[src/rtl/nr_divider_seq_if.sv]
// Operand/result handshake bundle for nr_divider_seq.
// The master side supplies operands and consumes results; the slave side is the divider.
interface nr_divider_seq_if #(
  parameter int unsigned WIDTH = 8
);
  logic             in_valid;
  logic             in_ready;
  logic [WIDTH-1:0] dividend;
  logic [WIDTH-1:0] divisor;
  logic             out_valid;
  logic             out_ready;
  logic [WIDTH-1:0] quotient;
  logic [WIDTH-1:0] remainder;
  logic             div_zero;

  modport master (
    output in_valid, dividend, divisor, out_ready,
    input  in_ready, out_valid, quotient, remainder, div_zero
  );

  modport slave (
    input  in_valid, dividend, divisor, out_ready,
    output in_ready, out_valid, quotient, remainder, div_zero
  );
endinterface

[src/rtl/nr_divider_seq.sv]
// Sequential unsigned non-restoring divider, one quotient bit per clock.
// Define DIV_ZERO_DETECT_EN to short-circuit divide-by-zero and raise div_zero.
module nr_divider_seq #(
  parameter int unsigned WIDTH = 8
) (
  input logic             clk,
  input logic             reset,
  nr_divider_seq_if.slave bus
);
  localparam int unsigned CW = $clog2(WIDTH + 1);
`ifdef DIV_ZERO_DETECT_EN
  localparam bit DZ_EN = 1'b1;
`else
  localparam bit DZ_EN = 1'b0;
`endif

  typedef enum logic [1:0] {IDLE, RUN, FIX, DONE} state_t;

  state_t           state;
  logic [CW-1:0]    count;
  logic [WIDTH:0]   part_rem;
  logic [WIDTH-1:0] quo;
  logic [WIDTH-1:0] dvs;
  logic             dz_pend;
  logic             in_ready_q;
  logic             out_valid_q;
  logic             div_zero_q;
  logic [WIDTH-1:0] quotient_q;
  logic [WIDTH-1:0] remainder_q;

  logic [WIDTH:0]   dvs_ext;
  logic [WIDTH:0]   shifted;
  logic [WIDTH:0]   step_rem;

  // Partial remainder is WIDTH+1 bits two's complement; wraparound in the
  // shifted intermediate is harmless since each step result lies in [-D, D).
  always_comb begin
    dvs_ext  = {1'b0, dvs};
    shifted  = {part_rem[WIDTH-1:0], quo[WIDTH-1]};
    step_rem = part_rem[WIDTH] ? shifted + dvs_ext : shifted - dvs_ext;
  end

  always_ff @(posedge clk) begin
    if (reset) begin
      state       <= IDLE;
      count       <= '0;
      part_rem    <= '0;
      quo         <= '0;
      dvs         <= '0;
      dz_pend     <= 1'b0;
      in_ready_q  <= 1'b1;
      out_valid_q <= 1'b0;
      div_zero_q  <= 1'b0;
      quotient_q  <= '0;
      remainder_q <= '0;
    end else begin
      unique case (state)
        IDLE: begin
          if (bus.in_valid) begin
            state      <= RUN;
            in_ready_q <= 1'b0;
            count      <= '0;
            part_rem   <= '0;
            quo        <= bus.dividend;
            dvs        <= bus.divisor;
            dz_pend    <= DZ_EN && (bus.divisor == '0);
          end
        end
        RUN: begin
          if (dz_pend) begin
            state       <= DONE;
            out_valid_q <= 1'b1;
            quotient_q  <= '1;
            remainder_q <= quo;
            div_zero_q  <= 1'b1;
          end else begin
            part_rem <= step_rem;
            quo      <= {quo[WIDTH-2:0], ~step_rem[WIDTH]};
            if (count == CW'(WIDTH - 1)) begin
              state <= FIX;
              count <= '0;
            end else begin
              count <= count + CW'(1);
            end
          end
        end
        FIX: begin
          // First cycle corrects a negative remainder, second publishes results.
          if (count == '0) begin
            if (part_rem[WIDTH]) part_rem <= part_rem + dvs_ext;
            count <= CW'(1);
          end else begin
            state       <= DONE;
            count       <= '0;
            out_valid_q <= 1'b1;
            quotient_q  <= quo;
            remainder_q <= part_rem[WIDTH-1:0];
            div_zero_q  <= 1'b0;
          end
        end
        DONE: begin
          if (bus.out_ready) begin
            state       <= IDLE;
            out_valid_q <= 1'b0;
            in_ready_q  <= 1'b1;
          end
        end
      endcase
    end
  end

  assign bus.in_ready  = in_ready_q;
  assign bus.out_valid = out_valid_q;
  assign bus.quotient  = quotient_q;
  assign bus.remainder = remainder_q;
  assign bus.div_zero  = div_zero_q;
endmodule

[src/flat_wrapper.sv]
// flat-port wrapper written by rule: the top's interface ports become plain ports
module nr_divider_seq_flat 
#(
  parameter int unsigned WIDTH = 8
)
  (clk, reset, bus_in_valid, bus_dividend, bus_divisor, bus_out_ready, bus_in_ready, bus_out_valid, bus_quotient, bus_remainder, bus_div_zero);
  nr_divider_seq_if #(.WIDTH(WIDTH)) bus_i ();
  input logic clk;
  input logic reset;
  input wire logic [$bits(bus_i.in_valid)-1:0] bus_in_valid;
  input wire logic [$bits(bus_i.dividend)-1:0] bus_dividend;
  input wire logic [$bits(bus_i.divisor)-1:0] bus_divisor;
  input wire logic [$bits(bus_i.out_ready)-1:0] bus_out_ready;
  output wire logic [$bits(bus_i.in_ready)-1:0] bus_in_ready;
  output wire logic [$bits(bus_i.out_valid)-1:0] bus_out_valid;
  output wire logic [$bits(bus_i.quotient)-1:0] bus_quotient;
  output wire logic [$bits(bus_i.remainder)-1:0] bus_remainder;
  output wire logic [$bits(bus_i.div_zero)-1:0] bus_div_zero;
  assign bus_i.in_valid = bus_in_valid;
  assign bus_i.dividend = bus_dividend;
  assign bus_i.divisor = bus_divisor;
  assign bus_i.out_ready = bus_out_ready;
  assign bus_in_ready = bus_i.in_ready;
  assign bus_out_valid = bus_i.out_valid;
  assign bus_quotient = bus_i.quotient;
  assign bus_remainder = bus_i.remainder;
  assign bus_div_zero = bus_i.div_zero;
  nr_divider_seq #(.WIDTH(WIDTH)) u_core (.clk(clk), .reset(reset), .bus(bus_i));
endmodule
[config.mk]
export PLATFORM = ihp-sg13g2
export DESIGN_NAME = nr_divider_seq_flat
export DESIGN_NICKNAME = d
export VERILOG_FILES = /design/src/rtl/nr_divider_seq_if.sv /design/src/rtl/nr_divider_seq.sv /design/src/flat_wrapper.sv
export SDC_FILE = /design/constraint.sdc
export NUM_CORES = 1
export LEC_CHECK = 0
export BUFFER_PORTS_ARGS = -buffer_cell sg13g2_buf_2
export CAP_MARGIN = 20
export CORE_ASPECT_RATIO = 2
export CORE_MARGIN = 20
export CORE_UTILIZATION = 43
export DETAILED_ROUTE_END_ITERATION = 7
export GPL_TIMING_DRIVEN = 0
export PLACE_DENSITY = 0.67
export RECOVER_POWER = 100
export SYNTH_ARGS = -nofsm -noshare
export SYNTH_HDL_FRONTEND = slang
export SYNTH_SLANG_ARGS = --single-unit
[constraint.sdc]
create_clock -name clk -period 1.5 [get_ports clk]
set_input_delay 0.075 -clock clk [delete_from_list [all_inputs] [get_ports clk]]
set_output_delay 0.075 -clock clk [all_outputs]
set_load 0.02 [all_outputs]
==> metrics.csv, run 1 <==
metric,value,unit
outcome,finished with violations,
failed_checks,setup timing,
power.density,428,nW/um2
worst-r2r-cell-count,15,
vdd.ir_drop.worst,0.00491,V
fmax,554,MHz
routed_wire_length_per_instance,23.2,um
groute.layer.metal2.usage,0.214,
grt_pass1_wl,21700,um
reg2reg_to,u_core.part_rem[8],
worst_slew_margin_rel,0.838,
hold_viol_final,0,
r2r_start,u_core.dvs[1],
post_synth.cell_area_avg,13.9,um2
first_iter_violations,229,
synth-warning-count,1,
finalWorstPathRequiredPeriod,1.81,ns
nNetsFinal,614,
layout_commonest_cell,nand2_1,
critical_path_start_end_classification,reg2reg,
viasPerCell,5.83,
detail-route-antenna-nets,0,
final_core_util,0.544,
numPortBuffers,37,
synthFlopType,dfrbpq_1,
clkTransAtPathRegs,0.03,ns
routed_wl_metal4,1270,um
routed_wl,13900,um
worst_path_largest_cell_delay,0.20,ns
netlist_instances,444,
clockRootBuffer,buf_8,
crit_slowest_cell,dfrbpq_2,
worstSetupEndpointType,register,
antenna_found_initial,0,
final.setup.worst_slack,-0.306,ns
multi_input_area,3220,um2
cap_violations,0,
cts_sink_count,49,
worstSkewPairLatency,0.18,ns
timing.final.max_slew_violations,0,
most_frequent_cells_in_the_layout,"nand2_1, buf_1, a21oi_1, tiehi, dfrbpq_1",
cp_max_fo,8,
post_synth_num_cell_types,35,
fillers,856,
synthDominantCellAreaShare,0.389,
insertedDiodeCount,0,
ys_top_cells_by_area,"dfrbpq_1, nand2_1, a21oi_1",
timing.critical_path.from_type,register,
crit_cells,15,
grt_util_all_layers,0.0744,
coreArea,14100,um2
worst_setup_path_endpoint,u_core.part_rem[8],
rsz0062_at_grt,yes,
tapCellCount,0,
leakage,431,nW
use_metal4,0.0104,
worst_path_most_repeated_cell,a21oi_2,
reg_area,2410,um2
dieHeight,209,um
globalplace.congestion,0.490,
setup.reg_to_reg.worst_slack,-0.31,ns
cts.hold.buffers_added,0,
final_design_area_no_fill,7650,um2
grtUsagemetal3,0.0899,
detailed_place.area,7060,um2
netlist.top_cell.by_area,dfrbpq_1,
syn_area,6170,um2
worstHoldPathType,in2reg,
drt_first_pass_iters,5,
design.die.area,26100,um2
boundaryPins,39,
drive_gt1_frac,0.149,
cts.htree.levels,3,
std_cell_rows,44,
start_util,0.439,
area_delta_synth_final,24.0,%
half_perimeter_wire_length_after_placement,10800,um
cts_tree,built,
numCtsBuffers,9,
die_w,125,um
critical_path_required,1.57,ns
first_global_vias,3353,
critical_path.cell_chain,buf_16 > buf_16 > nor4_2 > buf_2 > a21oi_2 > xnor2_1 > buf_2 > buf_1 > nor2_2 > a21oi_2 > nand3_1 > a21o_2 > a21oi_2 > xnor2_1 > a21o_1,
number_of_max_fanout_violations_in_the_final_report,0,
arrival_time_of_data_at_the_critical_path_endpoint,1.87,ns
worst-slew-pin-transition,0.405,ns
path_delay_family,compound AO/OA/AOI/OAI gates,
grt_busiest_layer,Metal2,
cp.buffers_inverters,5,
timing.clock.skew,0.00504,ns
gr-total-overflow,0,
final_cycle_share,1.20,
metal3_length,4770,um
drcViolationCount,0,
startpoint,u_core.dvs[1],
ys_seq_elements,49,
final_setup_violation_count,6,
cts_buffer_depth,2,
metal2Wirelength,7870,um
grt_start_max_net_pins,9,
seq_area_frac_synth,0.389,
vias,3492,
==> per-stage QoR <==
step / setup slack (ns) / instances / power, mW / hold slack (ns) / TNS (ns)
3_5_place_dp: -0.472 / 557 / 2.39 / 0.251 / -5.20
6_report: -0.306 / 599 / 3.27 / 0.0640 / -1.24
4_1_cts: -0.325 / 589 / 3.25 / 0.0501 / -1.37
3_3_place_gp: -0.242 / 529 / 2.35 / 0.246 / -2.26
5_1_grt: -0.381 / 599 / 3.40 / 0.0573 / -3.00
2_1_floorplan: -0.0484 / 492 / 2.25 / 0.181 / -0.0619
==> power by group <==
| part | internal, mW | switching [mW] |
|---|---|---|
| Sequential | 1.84 | 0.0270 |
| Clock | 0.456 | 0.362 |
| Combinational | 0.269 | 0.322 |
==> flip-flops by register name, summed over array words and instances (netlist names) <==
signal,flops
u_core.bus.in_ready,1
u_core.bus.out_valid,1
u_core.bus.quotient,8
u_core.bus.remainder,8
u_core.count,4
u_core.dvs,8
u_core.part_rem,9
u_core.quo,8
u_core.state,2
==> how the worst min path moves through the flow <==
stage,start,to,slack [ns],cells past startpoint
finish,bus_divisor[5],u_core.dvs[5],0.06,3
global route,bus_divisor[5],u_core.dvs[5],0.06,3
CTS,bus_divisor[2],u_core.dvs[2],0.05,3
detailed placement,bus_divisor[5],u_core.dvs[5],0.25,3
global placement,bus_divisor[6],u_core.dvs[6],0.25,3
floorplan,bus_divisor[0],u_core.dvs[0],0.18,2
==> Yosys cell counts (9+ instances only) <==
master and instances:
nand2_1 91, a21oi_1 62, dfrbpq_1 49, nor2_1 40
xnor2_1 24, buf_1 19, o21ai_1 19, nand3_1 18
nor3_1 16, inv_1 14, buf_8 10, a221oi_1 9
nand2b_1 9
==> what timing repair did <==
| item | 4_1_cts | 5_1_grt |
|---|---|---|
| endpoints found under the setup margin | 21 | 20 |
| gates resized for setup | 25 | 24 |
| pin swaps | 21 | 26 |
| setup buffers | 17 | 15 |
==> worst min-delay path, cell delays in order <==
cell and delay (ns):
buf_2 0.06, nand2_1 0.03, a21oi_1 0.05
==> metal layers <==
metal   share of wire  vias up
Metal5         0.0010        -
Metal3           0.34      144
Metal2           0.57     1556
Metal4          0.091        2
Metal1              -     1790
==> layout make-up <==
| type | instances | area share |
|---|---|---|
| Clock buffer | 9 | 0.0278 |
| Multi-Input combinational cell | 339 | 0.421 |
| Tie cell | 50 | 0.0474 |
| Inverter | 14 | 0.00996 |
| Buffer | 35 | 0.0614 |
| Clock inverter | 7 | 0.00498 |
| Sequential cell | 49 | 0.315 |
| Timing Repair Buffer | 96 | 0.112 |
==> cells by family (layout without fill, tap and decap cells) <==
family / after synthesis / after routing / synth area share
compound gates: 105 / 105 / 0.171
xor+xnor: 28 / 28 / 0.0659
buf+inv: 54 / 161 / 0.0986
flops: 49 / 49 / 0.389
other cells: 2 / 50 / 0.00235
simple gates: 206 / 206 / 0.273
(Power assumes the default switching activity.)
==> inputs of run 2 (changes only) <==
Settings changed: PLACE_DENSITY 0.67 to 0.65.
Clock period 1.5 ns to 1.8 ns, I/O delays scaled along.
==> metrics.csv, run 2 (same netlist as run 1, synthesis figures left out) <==
metric,value,unit,change
final_cycle_share,0.999,,was 1.20
drive_gt1_frac,0.125,,was 0.149
grt_pass1_wl,21400,um,was 21700 um
dieHeight,209,um,unchanged
worstSkewPairLatency,0.18,ns,about the same
timing.clock.skew,0.00383,ns,was 0.00504 ns
arrival_time_of_data_at_the_critical_path_endpoint,1.86,ns,was 1.87 ns
drcViolationCount,0,,unchanged
vias,3384,,was 3492
cp_max_fo,8,,unchanged
routed_wire_length_per_instance,23.4,um,was 23.2 um
worstHoldPathType,in2reg,,unchanged
start_util,0.439,,unchanged
design.die.area,26100,um2,unchanged
vdd.ir_drop.worst,0.00738,V,was 0.00491 V
detail-route-antenna-nets,0,,unchanged
routed_wl_metal4,1490,um,was 1270 um
outcome,"complete, no violations",,was finished with violations
report.power.total,2.68,mW,was 3.27 mW
cts_sink_count,49,,unchanged
reg_area,2400,um2,was 2410 um2
antenna_found_initial,0,,unchanged
most_frequent_cells_in_the_layout,"nand2_1, buf_1, a21oi_1, tiehi, dfrbpq_1",,unchanged
cts_buffer_depth,2,,unchanged
registers.top_by_ff_count,u_core.part_rem,,unchanged
rsz0062_at_grt,yes,,unchanged
hold_viol_final,0,,unchanged
fillers,869,,was 856
timing.final.max_slew_violations,0,,unchanged
nNetsFinal,600,,was 614
totalNegativeSetupSlack,0,ns,was -1.24 ns
critical_path_start_end_classification,reg2reg,,unchanged
timing.critical_path.from_type,register,,unchanged
fmax,556,MHz,was 554 MHz
std_cell_rows,44,,unchanged
grt_util_all_layers,0.0741,,was 0.0744
largest_register_ffs,9,,unchanged
multi_input_area,3200,um2,was 3220 um2
gr-total-overflow,0,,unchanged
cts.htree.levels,3,,unchanged
viasPerCell,5.78,,was 5.83
first_iter_violations,237,,was 229
worst_slew_margin_rel,0.841,,was 0.838
insertedDiodeCount,0,,unchanged
cts_tree,built,,unchanged
uppermost_routed_layer,Metal4,,was Metal5
worstSetupEndpointType,register,,unchanged
half_perimeter_wire_length_after_placement,11100,um,was 10800 um
final_setup_violation_count,0,,was 6
worst-slew-pin-transition,0.400,ns,was 0.405 ns
clockRootBuffer,buf_8,,unchanged
critical_path_required,1.86,ns,was 1.57 ns
coreArea,14100,um2,unchanged
first_global_vias,3284,,was 3353
area_delta_synth_final,21.3,%,was 24.0%
metal3_length,4580,um,was 4770 um
finalWorstPathRequiredPeriod,1.80,ns,was 1.81 ns
grt_start_max_net_pins,9,,unchanged
layout_commonest_cell,nand2_1,,unchanged
die_w,125,um,unchanged
globalplace.congestion,0.498,,was 0.490
clkTransAtPathRegs,0.03,ns,about the same
routed_wl,13700,um,was 13900 um
numCtsBuffers,9,,unchanged
numPortBuffers,37,,unchanged
metal2Wirelength,7630,um,was 7870 um
tapCellCount,0,,unchanged
drt_first_pass_iters,4,,was 5
cts.hold.buffers_added,0,,unchanged
boundaryPins,39,,unchanged
number_of_max_fanout_violations_in_the_final_report,0,,unchanged
leakage,441,nW,was 431 nW
power.density,359,nW/um2,was 428 nW/um2
cap_violations,0,,unchanged
run 2: critical path: stages (launching register included):
cell	delay, ns
dfrbpq_2	0.20
buf_16	0.08
buf_16	0.07
nor4_2	0.21
a21oi_2	0.10
xnor2_1	0.17
a221oi_1	0.11
a22oi_1	0.15
nand3_1	0.11
a21o_2	0.17
a21oi_2	0.07
xnor2_1	0.11
a21o_1	0.13
run 2: layout make-up:
| cell class | count | share of cell area |
|---|---|---|
| repair buffers | 79 | 0.0900 |
| clock inverters | 7 | 0.00509 |
| multi-input cells | 339 | 0.428 |
| flip-flops and latches | 49 | 0.321 |
| clock buffers | 9 | 0.0284 |
| inverters | 14 | 0.0102 |
| plain buffers | 38 | 0.0684 |
| tie cells | 50 | 0.0485 |
run 2: through the flow:
step | hold slack (ns) | setup slack, ns | instances | utilization | area, um2
final | 0.0785 | 0.00204 | 585 | 0.532 | 7480
after global routing | 0.0669 | -0.137 | 585 | 0.532 | 7480
after CTS | 0.0659 | 0.0123 | 586 | 0.532 | 7480
after detailed placement | 0.265 | -0.174 | 557 | 0.502 | 7050
after global placement | 0.261 | 0.00366 | 529 | 0.488 | 6850
after floorplan | 0.196 | 0.179 | 492 | - | 6520
run 2: timing repair:
item,in CTS,in global routing
setup endpoints to repair,10,14
gates resized for setup,19,8
setup buffers,13,2
pin swaps,13,17
run 2: routing by layer:
layer | GRT usage | vias to the layer above
Metal2 | 0.223 | 1476
Metal3 | 0.0862 | 153
Metal4 | 0.00478 | 0
Metal5 | 0 | -
Metal1 | - | 1755
run 2: path summary, 6_finish.rpt:
kind	startpoint	end	slack (ns)	cells after the start
worst max-delay path	u_core.dvs[1]	u_core.part_rem[8]	0.002	12
worst min register to register	u_core.bus.quotient[2]	u_core.bus.quotient[2]	0.30	2
worst min-delay path	bus_divisor[6]	u_core.dvs[6]	0.08	3
worst max register to register	u_core.dvs[1]	u_core.part_rem[8]	0.002	12
run 2: report_power, final:
group          switching (mW)  internal (mW)
clock network           0.290          0.380
registers              0.0217           1.53
logic                   0.254          0.208
